File: config.mk
export PLATFORM = ihp-sg13g2
export DESIGN_NAME = result_readout
export DESIGN_NICKNAME = d
export VERILOG_FILES = /design/src/rtl/result_readout.sv
export SDC_FILE = /design/constraint.sdc
export NUM_CORES = 1
export LEC_CHECK = 0
export BUFFER_PORTS_ARGS = -buffer_cell sg13g2_buf_2
export CELL_PAD_IN_SITES_DETAIL_PLACEMENT = 0
export CELL_PAD_IN_SITES_GLOBAL_PLACEMENT = 1
export CORE_MARGIN = 20
export CORE_UTILIZATION = 46
export CTS_CLUSTER_DIAMETER = 40
export DETAILED_ROUTE_END_ITERATION = 8
export MAX_ROUTING_LAYER = Metal4
export PLACE_DENSITY = 0.95
export SYNTH_ARGS = -nofsm -noshare
export SYNTH_HDL_FRONTEND = slang
export SYNTH_SLANG_ARGS = --single-unit
export TNS_END_PERCENT = 50
File: constraint.sdc
create_clock -name CLOCK_50 -period 2.78 [get_ports CLOCK_50]
set_input_delay 0.139 -clock CLOCK_50 [delete_from_list [all_inputs] [get_ports CLOCK_50]]
set_output_delay 0.139 -clock CLOCK_50 [all_outputs]
set_load 0.03 [all_outputs]
File: src/rtl/result_readout.sv
// result_readout: post-run readout of the CPU result matrix.
// Snapshots the performance counters on the rising edge of done, then reads the
// result region of data memory one byte at a time, assembles big-endian signed
// 32-bit words and streams them out on a valid/ready interface.
module result_readout #(
    parameter int M      = 3,
    parameter int N      = 4,
    parameter int N2     = 1,
    parameter int ADDR_W = 16
) (
    input  logic                     CLOCK_50,
    input  logic                     reset_n,
    input  logic                     done,
    input  logic [15:0]              clock_count,
    input  logic [15:0]              instr_cnt,
    output logic                     mem_rd,
    output logic [ADDR_W-1:0]        mem_addr,
    input  logic [7:0]               mem_rdata,
    output logic signed [31:0]       out_data,
    output logic                     out_valid,
    input  logic                     out_ready,
    output logic [15:0]              out_idx,
    output logic                     out_last,
    output logic [15:0]              snap_cycles,
    output logic [15:0]              snap_instr,
    output logic                     busy,
    output logic                     finished
);

    localparam int                RES_BASE = M*N*4 + N*N2*4;
    localparam int                NWORDS   = M*N2;
    localparam logic [ADDR_W-1:0] BASE_A   = ADDR_W'(RES_BASE);
    localparam logic [15:0]       LAST_W   = 16'(NWORDS - 1);

    typedef enum logic [2:0] {
        S_IDLE,
        S_RD,
        S_WT,
        S_PR,
        S_FIN
    } state_t;

    state_t      state;
    logic        done_q;
    logic        start;
    logic [1:0]  b;

    // Read-return pipeline: which lane the byte arriving this cycle belongs to.
    logic        rd_vld_p1;
    logic [1:0]  rd_lane_p1;

    // Place one byte into its big-endian lane: lane 0 (lowest address) is the MSB.
    function automatic logic signed [31:0] lane_insert(
        input logic signed [31:0] word,
        input logic [1:0]         lane,
        input logic [7:0]         byte_v
    );
        logic signed [31:0] r;
        r = word;
        case (lane)
            2'd0:    r[31:24] = byte_v;
            2'd1:    r[23:16] = byte_v;
            2'd2:    r[15:8]  = byte_v;
            default: r[7:0]   = byte_v;
        endcase
        return r;
    endfunction

    assign start = done & ~done_q;

    // Previous-cycle copy of done for rising-edge detection.
    always_ff @(posedge CLOCK_50 or negedge reset_n) begin
        if (!reset_n) begin
            done_q <= 1'b0;
        end else begin
            done_q <= done;
        end
    end

    // Control FSM with registered outputs; out_idx doubles as the word pointer.
    always_ff @(posedge CLOCK_50 or negedge reset_n) begin
        if (!reset_n) begin
            state       <= S_IDLE;
            b           <= 2'd0;
            mem_rd      <= 1'b0;
            mem_addr    <= '0;
            out_valid   <= 1'b0;
            out_idx     <= 16'd0;
            out_last    <= 1'b0;
            snap_cycles <= 16'd0;
            snap_instr  <= 16'd0;
            busy        <= 1'b0;
            finished    <= 1'b0;
        end else begin
            case (state)
                S_IDLE: begin
                    if (start) begin
                        snap_cycles <= clock_count;
                        snap_instr  <= instr_cnt;
                        out_idx     <= 16'd0;
                        out_last    <= 1'b0;
                        b           <= 2'd0;
                        mem_rd      <= 1'b1;
                        mem_addr    <= BASE_A;
                        busy        <= 1'b1;
                        state       <= S_RD;
                    end
                end
                S_RD: begin
                    if (b == 2'd3) begin
                        mem_rd <= 1'b0;
                        state  <= S_WT;
                    end else begin
                        b        <= b + 2'd1;
                        mem_addr <= mem_addr + ADDR_W'(1);
                    end
                end
                S_WT: begin
                    out_valid <= 1'b1;
                    out_last  <= (out_idx == LAST_W);
                    state     <= S_PR;
                end
                S_PR: begin
                    if (out_ready) begin
                        out_valid <= 1'b0;
                        out_last  <= 1'b0;
                        if (out_idx == LAST_W) begin
                            busy     <= 1'b0;
                            finished <= 1'b1;
                            state    <= S_FIN;
                        end else begin
                            // Last address was base+4w+3, so the next word starts one byte on.
                            out_idx  <= out_idx + 16'd1;
                            b        <= 2'd0;
                            mem_rd   <= 1'b1;
                            mem_addr <= mem_addr + ADDR_W'(1);
                            state    <= S_RD;
                        end
                    end
                end
                S_FIN: begin
                    if (!done) begin
                        finished <= 1'b0;
                        state    <= S_IDLE;
                    end
                end
                default: begin
                    state <= S_IDLE;
                end
            endcase
        end
    end

    // Stage p1: remember which lane was issued so the returning byte can be placed.
    always_ff @(posedge CLOCK_50 or negedge reset_n) begin
        if (!reset_n) begin
            rd_vld_p1  <= 1'b0;
            rd_lane_p1 <= 2'd0;
        end else begin
            rd_vld_p1  <= mem_rd;
            rd_lane_p1 <= b;
        end
    end

    // Stage p2: capture the returned byte into the output word.
    always_ff @(posedge CLOCK_50 or negedge reset_n) begin
        if (!reset_n) begin
            out_data <= '0;
        end else if (rd_vld_p1) begin
            out_data <= lane_insert(out_data, rd_lane_p1, mem_rdata);
        end
    end

endmodule

File: ihp-sg13g2_excerpts/config.mk
# From ihp-sg13g2/config.mk (excerpt)
# The design's config.mk overrides what is set with ?=.
export DONT_USE_CELLS += \
sg13g2_lgcp_1 \
sg13g2_sighold \
sg13g2_slgcp_1 \
sg13g2_dfrbp_2
export IO_PLACER_V ?= Metal2
export IO_PLACER_H ?= Metal3
export CORE_MARGIN ?= 17.5
export PLACE_DENSITY ?= 0.65
export MIN_ROUTING_LAYER    ?= Metal2
export MAX_ROUTING_LAYER    ?= Metal5
File: ihp-sg13g2_excerpts/tech.lef
# From ihp-sg13g2/lef/sg13g2_tech.lef (excerpt)
LAYER Metal2
  TYPE ROUTING ;
  DIRECTION VERTICAL ;
  PITCH 0.48 ;
  WIDTH 0.20 ;
END Metal2
LAYER Metal3
  TYPE ROUTING ;
  DIRECTION HORIZONTAL ;
  PITCH 0.42 ;
  WIDTH 0.20 ;
END Metal3
LAYER Metal4
  TYPE ROUTING ;
  DIRECTION VERTICAL ;
  PITCH 0.48 ;
  WIDTH 0.20 ;
END Metal4
LAYER Metal5
  TYPE ROUTING ;
  DIRECTION HORIZONTAL ;
  PITCH 0.42 ;
  WIDTH 0.20 ;
END Metal5
# From ihp-sg13g2/lef/sg13g2_stdcell.lef (excerpt)
SITE CoreSite
  CLASS CORE ;
  SIZE 0.48 BY 3.78 ;
END CoreSite
File: ihp-sg13g2_excerpts/setRC.tcl
# From ihp-sg13g2/setRC.tcl (excerpt)
# kohm/um and pF/um, for estimates until the routed wires are extracted.
set_layer_rc -layer Metal2 -resistance 2.53519E-03 -capacitance 1.69121E-04
set_layer_rc -layer Metal3 -resistance 1.54329E-03 -capacitance 1.82832E-04
set_layer_rc -layer Metal4 -resistance 6.31424E-04 -capacitance 1.66454E-04
set_layer_rc -layer Metal5 -resistance 6.84051E-04 -capacitance 8.57431E-05
set_wire_rc -signal -resistance 2.07259E-03 -capacitance 1.73072E-04
set_wire_rc -clock -resistance 2.48603E-03 -capacitance 1.44812E-04
File: ihp-sg13g2_excerpts/cells.lib
/* An excerpt, not the whole library; the values are those that the flow read. Cells: for some kinds
   of gate, the type with the most total area after synthesis of the first run. It also covers part
   of the worst setup path after layout of the first run. Some of that path's arcs have their delay
   table, with only the index points near the path's slews and loads. Of an arc's conditions, only
   those that set its delay on the path are kept. The other tables are samples, cut to their first
   index points. Other cells, attributes and tables are omitted. */
/* ihp-sg13g2/lib/sg13g2_stdcell_typ_1p20V_25C.lib */
library (sg13g2_stdcell_typ_1p20V_25C) {
  delay_model : table_lookup;
  capacitive_load_unit (1,pf);
  leakage_power_unit : "1pW";
  time_unit : "1ns";
  voltage_unit : "1V";
  input_threshold_pct_fall : 50;
  input_threshold_pct_rise : 50;
  nom_temperature : 25;
  nom_voltage : 1.2;
  output_threshold_pct_fall : 50;
  output_threshold_pct_rise : 50;
  slew_lower_threshold_pct_fall : 20;
  slew_lower_threshold_pct_rise : 20;
  slew_upper_threshold_pct_fall : 80;
  slew_upper_threshold_pct_rise : 80;
  operating_conditions (sg13g2_stdcell_typ_1p20V_25C) {
    process : 1;
    temperature : 25;
    voltage : 1.2;
  }
  power_lut_template (POWER_7x7ds1) {
    variable_1 : input_transition_time;
    variable_2 : total_output_net_capacitance;
  }
  lu_table_template (TIMING_DELAY_7x7ds1) {
    variable_1 : input_net_transition;
    variable_2 : total_output_net_capacitance;
  }
  power_lut_template (passive_POWER_7x1ds1) {
    variable_1 : input_transition_time;
  }
  cell (sg13g2_a21o_1) {
    area : 12.7008;
    pin (X) {
      direction : "output";
      function : "((A1*A2)+B1)";
      timing () {
        related_pin : "A2";
        timing_sense : positive_unate;
        timing_type : combinational;
        when : "!B1";
        cell_fall (TIMING_DELAY_7x7ds1) {
          index_1 ("0.0186, 0.0966");
          index_2 ("0.001, 0.0234");
          values ( \
            "0.100553, 0.165033", \
            "0.131804, 0.196942" \
          );
        }
      }
    }
    pin (A1) {
      direction : "input";
      capacitance : 0.00271758;
    }
    pin (A2) {
      direction : "input";
      capacitance : 0.00280734;
    }
    pin (B1) {
      direction : "input";
      capacitance : 0.00263163;
    }
  }
  cell (sg13g2_buf_1) {
    area : 7.2576;
    pin (X) {
      direction : "output";
      function : "A";
      timing () {
        related_pin : "A";
        timing_sense : positive_unate;
        timing_type : combinational;
        cell_rise (TIMING_DELAY_7x7ds1) {
          index_1 ("0.0966, 0.174, 0.3294, 0.6408");
          index_2 ("0.039, 0.0648");
          values ( \
            "0.192875, 0.26469", \
            "0.214343, 0.286279", \
            "0.246186, 0.317797", \
            "0.292117, 0.363637" \
          );
        }
      }
    }
    pin (A) {
      direction : "input";
      capacitance : 0.00226339;
    }
  }
  cell (sg13g2_dfrbpq_1) {
    area : 48.9888;
    cell_leakage_power : 510.516;
    pin (Q) {
      direction : "output";
      function : "IQ";
      timing () {
        related_pin : "CLK";
        timing_sense : non_unate;
        timing_type : rising_edge;
        cell_fall (TIMING_DELAY_7x7ds1) {
          index_1 ("0.0186, 0.0966, 0.174");
          index_2 ("0.0234, 0.039");
          values ( \
            "0.209118, 0.243731", \
            "0.246853, 0.281603", \
            "0.272107, 0.306819" \
          );
        }
      }
    }
    pin (CLK) {
      direction : "input";
      capacitance : 0.00276968;
      internal_power () {
        rise_power (passive_POWER_7x1ds1) {
          index_1 ("0.0186, 0.0966, 0.174");
          values ( \
            "0.0110468, 0.0106605, 0.0106869" \
          );
        }
      }
    }
    pin (D) {
      direction : "input";
      capacitance : 0.00141962;
    }
    pin (RESET_B) {
      direction : "input";
      capacitance : 0.00508666;
    }
    ff (IQ,IQN) {
      clear : "RESET_B'";
      clocked_on : "CLK";
      next_state : "D";
    }
  }
  cell (sg13g2_mux2_1) {
    area : 18.144;
    cell_leakage_power : 246.339;
    pin (X) {
      direction : "output";
      function : "(!S*A0)+(S*A1)";
      internal_power () {
        related_pin : "S";
        rise_power (POWER_7x7ds1) {
          index_1 ("0.0186, 0.0966");
          index_2 ("0.001, 0.0234");
          values ( \
            "0.00907677, 0.00945737", \
            "0.00898543, 0.00934673" \
          );
        }
      }
    }
    pin (A0) {
      direction : "input";
      capacitance : 0.00278055;
    }
    pin (A1) {
      direction : "input";
      capacitance : 0.00288461;
    }
    pin (S) {
      direction : "input";
      capacitance : 0.00505031;
    }
  }
  cell (sg13g2_nand4_1) {
    area : 10.8864;
    pin (Y) {
      direction : "output";
      function : "!(A*B*C*D)";
      timing () {
        related_pin : "D";
        timing_sense : negative_unate;
        timing_type : combinational;
        cell_fall (TIMING_DELAY_7x7ds1) {
          index_1 ("0.0186, 0.0966, 0.174, 0.3294");
          index_2 ("0.001, 0.0234, 0.039");
          values ( \
            "0.0829563, 0.26089, 0.383439", \
            "0.108794, 0.289985, 0.412895", \
            "0.1265, 0.313436, 0.436884", \
            "0.15249, 0.354015, 0.480567" \
          );
        }
      }
    }
    pin (A) {
      direction : "input";
      capacitance : 0.00287103;
    }
    pin (B) {
      direction : "input";
      capacitance : 0.00301034;
    }
    pin (C) {
      direction : "input";
      capacitance : 0.00302907;
    }
    pin (D) {
      direction : "input";
      capacitance : 0.00299934;
    }
  }
  cell (sg13g2_nor2_1) {
    area : 7.2576;
    cell_leakage_power : 82.9235;
    pin (Y) {
      direction : "output";
      function : "!(A+B)";
    }
    pin (A) {
      direction : "input";
      capacitance : 0.00304068;
    }
    pin (B) {
      direction : "input";
      capacitance : 0.00291906;
    }
  }
  cell (sg13g2_nor3_2) {
    area : 16.3296;
    pin (Y) {
      direction : "output";
      function : "!(A+B+C)";
      timing () {
        related_pin : "B";
        timing_sense : negative_unate;
        timing_type : combinational;
        cell_rise (TIMING_DELAY_7x7ds1) {
          index_1 ("0.174, 0.3294");
          index_2 ("0.001, 0.0468");
          values ( \
            "0.103805, 0.324675", \
            "0.121817, 0.374676" \
          );
        }
      }
    }
    pin (A) {
      direction : "input";
      capacitance : 0.00575969;
    }
    pin (B) {
      direction : "input";
      capacitance : 0.0057518;
    }
    pin (C) {
      direction : "input";
      capacitance : 0.00557185;
    }
  }
  cell (sg13g2_o21ai_1) {
    area : 9.072;
    pin (Y) {
      direction : "output";
      function : "!((A1+A2)*B1)";
      timing () {
        related_pin : "A2";
        timing_sense : negative_unate;
        timing_type : combinational;
        cell_rise (TIMING_DELAY_7x7ds1) {
          index_1 ("0.0186, 0.0966");
          index_2 ("0.001, 0.0234");
          values ( \
            "0.0584838, 0.216364", \
            "0.0878974, 0.251992" \
          );
        }
      }
    }
    pin (A1) {
      direction : "input";
      capacitance : 0.00337155;
    }
    pin (A2) {
      direction : "input";
      capacitance : 0.0033406;
    }
    pin (B1) {
      direction : "input";
      capacitance : 0.00320963;
    }
  }
}
## Cells and area after synthesis of the first run, for the excerpt's cell types

Instances and area:

| cell type | count | area of all instances (um^2) |
|---|---|---|
| dfrbpq_1 | 110 | 5388.8 |
| mux2_1 | 66 | 1197.5 |
| nor2_1 | 36 | 261.3 |
| o21ai_1 | 16 | 145.2 |
| nand4_1 | 10 | 108.9 |
| a21o_1 | 5 | 63.5 |
| buf_1 | 8 | 58.1 |
| nor3_2 | 1 | 16.3 |
| types not in the excerpt (23) | 145 | 1491.2 |
| total | 397 | 8730.7 |

## Slew, load and delay along the final worst setup path of the first run

Loads are pin plus wire capacitance. Wire resistance can move a delay away from a plain table lookup.

- Path type: flip-flop to flip-flop
- Launch clock arrival: 0.3353 ns

Arcs:

| cell type | timing arc | edges | input wire delay (ns) | input slew (ns) | fanout | load capacitance (pF) | cell delay (ns) |
|---|---|---|---|---|---|---|---|
| dfrbpq_1 | CLK->Q | rise->fall | 0.0000 | 0.0382 | 6 | 0.0354 | 0.2447 |
| nor4_2 | C->Y | fall->rise | 0.0009 | 0.1138 | 1 | 0.0034 | 0.1331 |
| nand4_1 | D->Y | rise->fall | 0.0000 | 0.0985 | 5 | 0.0224 | 0.2823 |
| nor3_2 | B->Y | fall->rise | 0.0002 | 0.2789 | 8 | 0.0366 | 0.3040 |
| buf_1 | A->X | rise->rise | 0.0008 | 0.2777 | 8 | 0.0396 | 0.2367 |
| nor3_1 | A->Y | rise->fall | 0.0010 | 0.1674 | 3 | 0.0127 | 0.1191 |
| a21o_1 | A2->X | fall->fall | 0.0001 | 0.0793 | 1 | 0.0044 | 0.1346 |
| o21ai_1 | A2->Y | fall->rise | 0.0000 | 0.0321 | 1 | 0.0018 | 0.0694 |

- Arrival time: 1.8622 ns
- Data required time: 2.9912 ns
- Slack: 1.1290 ns

==> key figures, run 1 <==
Status
  • Status: finished with violations
  • Failing checks: max-fanout violations

Timing
  • TNS Setup: 0 ns
  • Fmax: 605.7 MHz
  • Slew HR: 67.42%
  • RSZ-0062 raised after global routing: false
  • Worst-Margin Slew: 0.8170 ns
  • Hold Fails Final Rpt: 0
  • Crit path time final: 1.651 ns
  • Slew Limit Fails: 0
  • Crit share post-route: 59.39%
  • Max-fanout violation count: 1
  • Fin Hold WS: 0.03183 ns
  • Endpoints failing setup: 0
  • Clock skew: 0.004507 ns

Route
  • Drt pass-1 iters: 4
  • Metal2 WL: 10.38 mm
  • DR WL/cell: 29.86 um
  • Vias per cell: 5.910
  • 1st-iter DRT viols: 144
  • Post-route ant nets: 0
  • Detailed Route WL: 18.49 mm
  • Metal4 wire length: 233 um
  • Remaining DRCs: 0
  • Metal3 WL post-DR: 7.877 mm
  • Routed via count: 3,658

GRT
  • Largest net degree at the start of global routing: 17
  • GRT Util Overall: 10.74%
  • Initial antenna violation count: 0
  • Vias in the first global route: 3,819
  • Gr ovfl total: 0
  • First-pass GRT wire length: 27.45 mm

Synthesis
  • Netlist cell types: 31
  • Mapped Nets: 441
  • Syn Inst Count: 397
  • Yosys warns: 1
  • Mapped Area: 8731 um2
  • Main flop type after synthesis: dfrbpq_1
  • Synthesized area per cell: 21.99 um2
  • Post-synthesis sequential area ratio: 61.72%
  • Post-synthesis register bit count: 110

Floorplanning
  • I/O pin cnt: 145
  • Die Area: 31,600 um2
  • Die Y: 177.8 um
  • Initial core utilization: 48.07%
  • Horiz. Die Dim: 177.8 um
  • Placeable Area: 18,160 um2
  • FP Rows: 35
  • Tap Count: 0

Setup path
  • Data arrival time of the worst path: 1.86 ns
  • Crit path max-delay family: simple AND/OR/NAND/NOR gates
  • Worst path slowest cell: nor3_2
  • WS Path Type: flip-flop to flip-flop
  • CP Capture Type: flip-flop
  • Startpoint Class: flip-flop
  • FF-to-FF setup slack: 1.13 ns
  • Worst Path Required: 2.99 ns
  • Worst path cell trace: nor4_2 -> nand4_1 -> nor3_2 -> buf_1 -> nor3_1 -> a21o_1 -> o21ai_1
  • Slowest cell delay on critical path: 0.30 ns
  • Crit path buf inv count: 1
  • Max Fanout on Critical Path: 8

Place
  • Placed instance area: 10,140 um2
  • Gpl congestion: 0.6728
  • Post-DP HPWL: 13.95 mm
  • # port buffers: 144

Finish
  • Area growth syn-to-layout: 28.41%
  • Final design utilization: 61.73%
  • Diode count: 0
  • Final instance area: 11,210 um2
  • Layout cell share with drive strength beyond 1: 26.66%
  • Fin nets: 663
  • Fill count: 887

Clock tree
  • Clock root buffer: buf_4
  • Setup bufs post-CTS: 0
  • Clock Path Buffers: 2
  • H-tree levels: 4
  • CTS Sinks: 110
  • CTS Buf Count: 17
  • CTS tree: built
  • Worst skew pair latency: 0.34 ns
  • CTS clk-pin slew, worst paths: 0.04 ns

Flow run
  • Max Cap Viol: 0

Pwr
  • Power Dens Cells: 534.8 nW/um2
  • VDD IR max: 2.766 mV
  • Pleak: 516.5 nW

Min path
  • Hold Crit Class: input port to async pin
## worst reg2reg max path, stage delays in order (launching register included)
cell and delay, ns:
dfrbpq_1 0.24, nor4_2 0.13, nand4_1 0.28, nor3_2 0.30, buf_1 0.24, nor3_1 0.12, a21o_1 0.13, o21ai_1 0.07
## final timing paths
path                            start               to  depth (start not counted)
min in group CLOCK_50       out_ready         state[2]                          3
max reg2reg                out_idx[5]     mem_addr[10]                          7
min                           reset_n  snap_cycles[13]                          1
max                        out_idx[5]     mem_addr[10]                          7
max in group asynchronous     reset_n           mem_rd                          4
min reg2reg                      b[1]    rd_lane_p1[1]                          0
## kinds of logic after synthesis
| logic type | count (synthesis) | share of synthesized area, % |
|---|---|---|
| compound gates | 34 | 3.925 |
| simple gates | 130 | 13.88 |
| buf+inv | 33 | 2.764 |
| xor+xnor | 24 | 3.990 |
| mux | 66 | 13.72 |
| flops | 110 | 61.72 |
## report_power, final
group	switching (mW)	internal, mW	total [mW]
registers	0.269	3.00	3.27
clock network	0.362	0.437	0.799
logic	1.11	0.814	1.93
total	1.75	4.25	6.00
## registers in the layout (all words and copies together), names as in the netlist, 2 cells and up
signal	count
state	3
out_idx	16
snap_instr	16
out_data	32
snap_cycles	16
b	2
rd_lane_p1	2
mem_addr	16
## metrics by stage
| step | setup WS, ns | power (mW) | instances |
|---|---|---|---|
| final | 1.129 | 5.996 | 619 |
| after detailed placement | 1.173 | 5.189 | 559 |
| after CTS | 1.149 | 6.019 | 612 |
| after global placement | 1.179 | 5.143 | 559 |
| after global routing | 0.9855 | 6.252 | 619 |
| after floorplan | 1.429 | 4.469 | 397 |
## final cells by class
type,instances,area [um2],area share [%]
sequential,110,5389,48.07
timing repair buffer,221,2237,19.95
inverter,15,81.65,0.7283
clock buffer,17,391.9,3.496
clock inverter,2,10.89,0.09710
multi-input combinational,254,3101,27.66
## cell usage in the layout, fill, tap and decap left out, types with 13 or more instances in the layout
cell type      count
buf_1             36
buf_2            144
buf_8             16
dfrbpq_1         110
dlygate4sd3_1     41
inv_1             17
mux2_1            66
nand2_1           13
nand3_1           13
nor2_1            36
nor3_1            15
o21ai_1           16
xnor2_1           18
## synthesized netlist by cell type, types with 5 or more instances
cell / number / area (um2)
xnor2_1: 18 / 261.3
a21o_1: 5 / 63.50
nor3_1: 15 / 136.1
a21oi_1: 6 / 54.43
buf_2: 8 / 72.58
nand2_1: 13 / 94.35
nand2b_1: 9 / 81.65
nand4_1: 10 / 108.9
o21ai_1: 16 / 145.2
nor2_1: 36 / 261.3
dfrbpq_1: 110 / 5389
nor4_1: 10 / 108.9
mux2_1: 66 / 1198
xor2_1: 6 / 87.09
nand3_1: 13 / 117.9
inv_1: 15 / 81.65
a22oi_1: 6 / 65.09
buf_1: 8 / 58.06
## timing repair
item,CTS,global route
endpoints found under the hold margin,34,14
hold buffers,34,7
resized for setup,0,0
## routing by layer
metal,share of wire (%),up-vias,GRT usage [%]
Metal2,56,1705,19.99
Metal4,1.3,0,0.1155
Metal3,43,33,11.80
Metal1,-,1920,-
Metal5,0,-,-
(Power assumes the default switching activity.)
==> run 2, diff against run 1 <==
--- a/config.mk
+++ b/config.mk
@@ -9,11 +9,11 @@
 export CELL_PAD_IN_SITES_DETAIL_PLACEMENT = 0
 export CELL_PAD_IN_SITES_GLOBAL_PLACEMENT = 1
 export CORE_MARGIN = 20
-export CORE_UTILIZATION = 46
+export CORE_UTILIZATION = 43
 export CTS_CLUSTER_DIAMETER = 40
 export DETAILED_ROUTE_END_ITERATION = 8
 export MAX_ROUTING_LAYER = Metal4
-export PLACE_DENSITY = 0.95
+export PLACE_DENSITY = 0.93
 export SYNTH_ARGS = -nofsm -noshare
 export SYNTH_HDL_FRONTEND = slang
 export SYNTH_SLANG_ARGS = --single-unit
==> constraint.sdc (replaced) <==
create_clock -name CLOCK_50 -period 1.65 [get_ports CLOCK_50]
set_input_delay 0.0825 -clock CLOCK_50 [delete_from_list [all_inputs] [get_ports CLOCK_50]]
set_output_delay 0.0825 -clock CLOCK_50 [all_outputs]
set_load 0.03 [all_outputs]
==> run 2 against run 1 <==
  * The flow still finishes with violations (max-fanout violations)
  * Clock power increased to 2.7 times the previous value
  * Final area increased by 4.2%
  * Global-route usage decreased by 0.21 points
  * Power increased by 83%
  * Critical endpoint unchanged
  * Highest routed layer unchanged
==> key figures, run 2 (same netlist as run 1, synthesis figures left out) <==
Min path
  • Hold Crit Class: input port to flip-flop

Route
  • Post-route ant nets: 0 (unchanged)
  • Detailed Route WL: 18.68 mm (+1.0%)
  • Remaining DRCs: 0 (unchanged)
  • DR WL/cell: 29.55 um (-1.0%)
  • Vias per cell: 5.913 (about the same)
  • Drt pass-1 iters: 4 (unchanged)
  • Routed via count: 3,737 (+2.2%)
  • 1st-iter DRT viols: 142 (-1.4%)

Clock tree
  • CTS Sinks: 110 (unchanged)
  • Clock Path Buffers: 2 (unchanged)
  • CTS tree: built
  • Clock root buffer: buf_8
  • H-tree levels: 4 (unchanged)
  • CTS Buf Count: 17 (unchanged)
  • Worst skew pair latency: 0.29 ns (-0.05 ns)
  • CTS clk-pin slew, worst paths: 0.03 ns (about the same)

Finish
  • Final design utilization: 60.40% (-1.3 points)
  • Most common cell after layout, fill and taps aside: buf_2
  • Max FFs per register: 32 (unchanged)
  • Diode count: 0 (unchanged)
  • Area growth syn-to-layout: 33.75%
  • Commonest non-fill, non-tap cells in the layout: 147 x buf_2, 110 x dfrbpq_1, 66 x mux2_1
  • Final instance area: 11,680 um2 (+4.2%)
  • Top reg by flops: out_data
  • Fin nets: 676 (+2.0%)
  • Layout cell share with drive strength beyond 1: 26.58% (-0.074 points)

GRT
  • Vias in the first global route: 4,048 (+6.0%)
  • Initial antenna violation count: 0 (unchanged)
  • GRT Util Overall: 10.54% (-0.21 points)
  • Largest net degree at the start of global routing: 17 (unchanged)
  • First-pass GRT wire length: 28.94 mm (+5.4%)
  • Gr ovfl total: 0 (unchanged)

Pwr
  • VDD IR max: 12.20 mV (+340%)
  • Power Dens Cells: 938.8 nW/um2 (+76%)
  • Pleak: 568.7 nW (+10%)

Place
  • DP Worst Slack: 0.2083 ns (-0.9644 ns)
  • Placed instance area: 10,230 um2 (+0.91%)
  • Gpl congestion: 0.6986 (+3.8%)
  • Post-DP HPWL: 14.17 mm (+1.5%)
  • # port buffers: 144 (unchanged)

Timing
  • Max-fanout violation count: 1 (unchanged)
  • Slew HR: 79.21% (+12 points)
  • TNS Setup: 0 ns (unchanged)
  • RSZ-0062 raised after global routing: false
  • Slew Limit Fails: 0 (unchanged)
  • Fmax: 682.7 MHz (+13%)
  • Clock skew: 0.003489 ns (-0.001018 ns)
  • Endpoints failing setup: 0 (unchanged)
  • Hold Fails Final Rpt: 0 (unchanged)
  • Worst-Margin Slew: 0.5212 ns (-0.2958 ns)
  • Crit share post-route: 88.78% (+29 points)
  • Final worst setup slack: 0.1851 ns (-0.9439 ns)
  • Crit path time final: 1.465 ns (-0.1861 ns)

Floorplanning
  • Die Y: 182.5 um (+2.7%)
  • Tap Count: 0 (unchanged)
  • Horiz. Die Dim: 182.5 um (+2.7%)
  • Placeable Area: 19,330 um2 (+6.5%)
  • I/O pin cnt: 145 (unchanged)
  • Initial core utilization: 45.16% (-2.9 points)
  • Die Area: 33,300 um2 (+5.4%)
  • FP Rows: 36 (+2.9%)

Status
  • Status: finished with violations
  • Failing checks: max-fanout violations

Setup path
  • Worst Path Required: 1.82 ns (-1.17 ns)
  • Startpoint Class: flip-flop
  • Slowest cell delay on critical path: 0.24 ns (-0.06 ns)
  • Worst path cell trace: nor4_2 -> nand4_1 -> nor3_2 -> buf_1 -> nor3_1 -> a21o_1 -> o21ai_1
  • Max Fanout on Critical Path: 8 (unchanged)
  • WS Path Type: flip-flop to flip-flop
  • Data arrival time of the worst path: 1.63 ns (-0.23 ns)
  • Worst path slowest cell: nand4_1
  • CP Capture Type: flip-flop

Flow run
  • Max Cap Viol: 0 (unchanged)
-- run 2: changes by cell type in the layout (fill, tap and decap cells not counted) --
cell,before,now
buf_4,1,0
buf_8,16,1
buf_1,36,45
buf_16,0,16
dlygate4sd3_1,41,42
buf_2,144,147
-- run 2: final timing paths --
kind | start | to | slack [ns] | depth (start not counted)
worst max-delay path | out_idx[3] | mem_addr[10] | 0.19 | 7
worst max register to register | out_idx[3] | mem_addr[10] | 0.19 | 7
min in group asynchronous | reset_n | snap_instr[3] | 0.36 | 2
worst min register to register | mem_rd | rd_vld_p1 | 0.23 | 0
max in group asynchronous | reset_n | mem_addr[14] | 0.77 | 4
worst min-delay path | out_ready | state[2] | 0.04 | 3
-- run 2: report_power, final --
group	total [mW]	switching, mW	internal (mW)
combinational	3.27	1.89	1.39
sequential	5.50	0.436	5.06
clock	2.19	0.736	1.45
total	11.0	3.06	7.90
-- run 2: metrics by stage --
stage / hold WS, ns / power [mW] / instances
floorplan: 0.1147 / 7.530 / 397
global placement: 0.2035 / 8.679 / 571
detailed placement: 0.2042 / 8.759 / 571
CTS: 0.02366 / 11.05 / 632
global route: 0.04383 / 11.43 / 632
finish: 0.03504 / 10.96 / 632
-- run 2: per-layer routing --
layer / global-route usage, % / wire, um / up-vias / part of all wire [%]
Metal5: - / 0 / - / 0
Metal2: 19.76 / 10570 / 1747 / 57
Metal4: 0 / 202 / 0 / 1.1
Metal3: 11.54 / 7904 / 38 / 42
Metal1: - / - / 1952 / -
-- run 2: worst max-delay path: cells and delay by family (launching register included) --
kind	cells	cell delay, ns
AO/OA/AOI/OAI	2	0.23
buffers and inverters	1	0.20
flip-flops	1	0.22
AND/OR/NAND/NOR	4	0.70
-- run 2: final cells by class --
class	instances	area, um2
repair buffers	234	2346
clock buffers	17	749.3
inverters	15	81.65
flip-flops and latches	110	5389
multi-input cells	254	3101
clock inverters	2	10.89
fillers	968	7657
-- run 2: timing repair --
action	4_1_cts	5_1_grt
setup buffers	0	0
resized for setup	0	0
hold buffers	42	0
hold endpoints to repair	62	0
==> run 3, diff against run 2 <==
==> constraint.sdc (replaced) <==
create_clock -name CLOCK_50 -period 1.4 [get_ports CLOCK_50]
set_input_delay 0.07 -clock CLOCK_50 [delete_from_list [all_inputs] [get_ports CLOCK_50]]
set_output_delay 0.07 -clock CLOCK_50 [all_outputs]
set_load 0.03 [all_outputs]
==> run 3 against run 2 <==
  * The flow still finishes with violations (max-fanout violations)
  * Utilization increased by 1.1 points
  * Register-to-register slack got worse by 0.12 ns
  * Clock power increased by 18%
  * Maximum frequency increased by 10%
  * Sequential cell count unchanged
  * Final cell count increased by 2.7%
  * Largest cell class unchanged
==> key figures, run 3 (same netlist as run 1, synthesis figures left out) <==
Finish
  • Top reg by flops: out_data
  • Area growth syn-to-layout: 36.10%
  • Most common cell after layout, fill and taps aside: buf_2
  • Fill count: 931 (-3.8%)
  • Final design utilization: 61.46% (+1.1 points)
  • Final cell count without fillers: 649 (+2.7%)
  • Diode count: 0 (unchanged)
  • Multi-input gate area: 3153 um2 (+1.7%)
  • Register area: 5391 um2 (about the same)
  • Max FFs per register: 32 (unchanged)
  • Commonest non-fill, non-tap cells in the layout: 155 x buf_2, 109 x dfrbpq_1, 66 x mux2_1
  • Fin nets: 693 (+2.5%)
  • Layout cell share with drive strength beyond 1: 28.97% (+2.4 points)

Setup path
  • Data arrival time of the worst path: 1.51 ns (-0.12 ns)
  • Path depth of the worst reg2reg path: 6 (-1)
  • Startpoint Class: flip-flop
  • Critical Path Sink: snap_cycles[0]
  • Max Fanout on Critical Path: 8 (unchanged)
  • WS Path Type: flip-flop to flip-flop
  • FF-to-FF setup slack: 0.07 ns (-0.12 ns)
  • CP Capture Type: flip-flop
  • CP startpoint: state[0]
  • Worst r2r dst: snap_cycles[0]
  • FF-to-FF Start: state[0]
  • Worst Path Required: 1.58 ns (-0.24 ns)

Route
  • Post-route ant nets: 0 (unchanged)
  • 1st-iter DRT viols: 158 (+11%)
  • Vias per cell: 5.884 (-0.48%)
  • Routed via count: 3,819 (+2.2%)
  • DR WL/cell: 29.25 um (-1.0%)
  • Detailed Route WL: 18.98 mm (+1.6%)
  • Remaining DRCs: 0 (unchanged)
  • Drt pass-1 iters: 4 (unchanged)

Pwr
  • Sequential cell fraction of total power: 49.6% (-0.5 points)
  • Internal power: 9.377 mW (+19%)
  • Sw power: 3.662 mW (+20%)
  • VDD IR max: 33.58 mV (+180%)
  • Sw Ratio: 28.09% (+0.17 points)
  • Comb pwr share: 30.6% (+0.7 points)
  • Clk pwr share: 19.8% (-0.2 points)
  • Pleak: 563.8 nW (-0.86%)
  • Power Dens Cells: 1097 nW/um2 (+17%)

Floorplanning
  • Horiz. Die Dim: 182.5 um (unchanged)
  • Die Y: 182.5 um (unchanged)
  • FP Rows: 36 (unchanged)
  • Tap Count: 0 (unchanged)
  • Initial core utilization: 45.16% (unchanged)
  • Placeable Area: 19,330 um2 (unchanged)
  • Die Area: 33,300 um2 (unchanged)
  • I/O pin cnt: 145 (unchanged)

Timing
  • Fmax: 751.3 MHz (+10%)
  • Final worst setup slack: 0.06899 ns (-0.1161 ns)
  • Max-fanout violation count: 1 (unchanged)
  • Slew Limit Fails: 0 (unchanged)
  • Endpoints failing setup: 0 (unchanged)
  • Hold Fails Final Rpt: 0 (unchanged)
  • Worst-Margin Slew: 0.2779 ns (-0.2433 ns)
  • Clock skew: 0.008748 ns (+0.005260 ns)
  • Crit path time final: 1.331 ns (-0.1339 ns)
  • Slew HR: 88.92% (+9.7 points)
  • Crit share post-route: 95.07% (+6.3 points)
  • RSZ-0062 raised after global routing: true

Place
  • Post-DP HPWL: 14.23 mm (+0.46%)
  • Placed insts: 588 (+3.0%)
  • Gpl congestion: 0.6936 (-0.72%)
  • DP Worst Slack: 0.02188 ns (-0.1864 ns)
  • # port buffers: 144 (unchanged)

Clock tree
  • H-tree levels: 4 (unchanged)
  • Clock root buffer: buf_8
  • CTS Buf Count: 17 (unchanged)
  • CTS tree: built
  • Worst skew pair latency: 0.30 ns (about the same)
  • CTS Sinks: 110 (unchanged)
  • CTS clk-pin slew, worst paths: 0.03 ns (about the same)
  • Clock Path Buffers: 2 (unchanged)

Status
  • Status: finished with violations
  • Failing checks: max-fanout violations

GRT
  • GRT Util Overall: 10.60% (+0.061 points)
  • Vias in the first global route: 4,088 (+0.99%)
  • First-pass GRT wire length: 29.02 mm (+0.30%)
  • Gr ovfl total: 0 (unchanged)
  • Initial antenna violation count: 0 (unchanged)
  • Largest net degree at the start of global routing: 17 (unchanged)

Flow run
  • Max Cap Viol: 0 (unchanged)

Min path
  • Hold Crit Class: input port to flip-flop
## run 3: cell count changes in the layout (fill, tap and decap cells not counted), moves of 3 or more
cell    previous run  this run
buf_2            147       155
buf_1             45        52
buf_4              0         3
nor4_1            10         7
nor4_2             2         5
## run 3: worst min path at each step
stage               start       end  slack [ns]  cells after the start
finish               done  state[0]        0.01                      3
detailed placement   done    done_q        0.19                      1
CTS                  done  state[0]        0.01                      3
floorplan            done    done_q        0.10                      0
global route         done  state[0]        0.03                      3
global placement     done    done_q        0.20                      1
## run 3: layout make-up
cell class	count	share of cell area, %
clock buffer	17	6.306
clock inverter	2	0.09162
inverter	15	0.6871
multi-input combinational	254	26.54
sequential	110	45.37
timing repair buffer	251	21.01
## run 3: per-stage QoR
step / TNS, ns / power (mW) / cell area, um2 / hold slack, ns
global placement: 0 / 10.27 / 10370 / 0.1955
detailed placement: 0 / 10.37 / 10370 / 0.1944
floorplan: 0 / 8.874 / 8731 / 0.1022
global route: -0.03313 / 13.57 / 11880 / 0.02510
CTS: 0 / 13.06 / 11800 / 0.01176
finish: 0 / 13.04 / 11880 / 0.01500
## run 3: repair_timing
| item | 4_1_cts | 5_1_grt |
|---|---|---|
| endpoints found under the setup margin | 0 | 28 |
| endpoints found under the hold margin | 66 | 0 |
| resized for setup | 0 | 15 |
| hold buffers | 41 | 0 |
| setup buffers | 0 | 1 |
## run 3: power groups by stage
stage | combinational, mW | sequential, mW | clock [mW]
2_1_floorplan | 1.44 | 7.43 | 0
3_3_place_gp | 3.82 | 6.45 | 0
3_5_place_dp | 3.89 | 6.48 | 0
4_1_cts | 3.98 | 6.46 | 2.62
5_1_grt | 4.26 | 6.58 | 2.73
6_report | 3.99 | 6.46 | 2.58
## run 3: metal layers
| layer | global-route usage [%] | routed length (um) |
|---|---|---|
| Metal4 | 0 | 209 |
| Metal3 | 11.59 | 8044 |
| Metal5 | - | 0 |
| Metal2 | 19.91 | 10730 |
## run 3: worst max-delay path, stage by stage, from the launching register on
cell and delay (ns):
dfrbpq_1 0.22, nor2_2 0.11, nand2_1 0.17, nor2_1 0.16
buf_2 0.19, buf_2 0.18, mux2_1 0.19
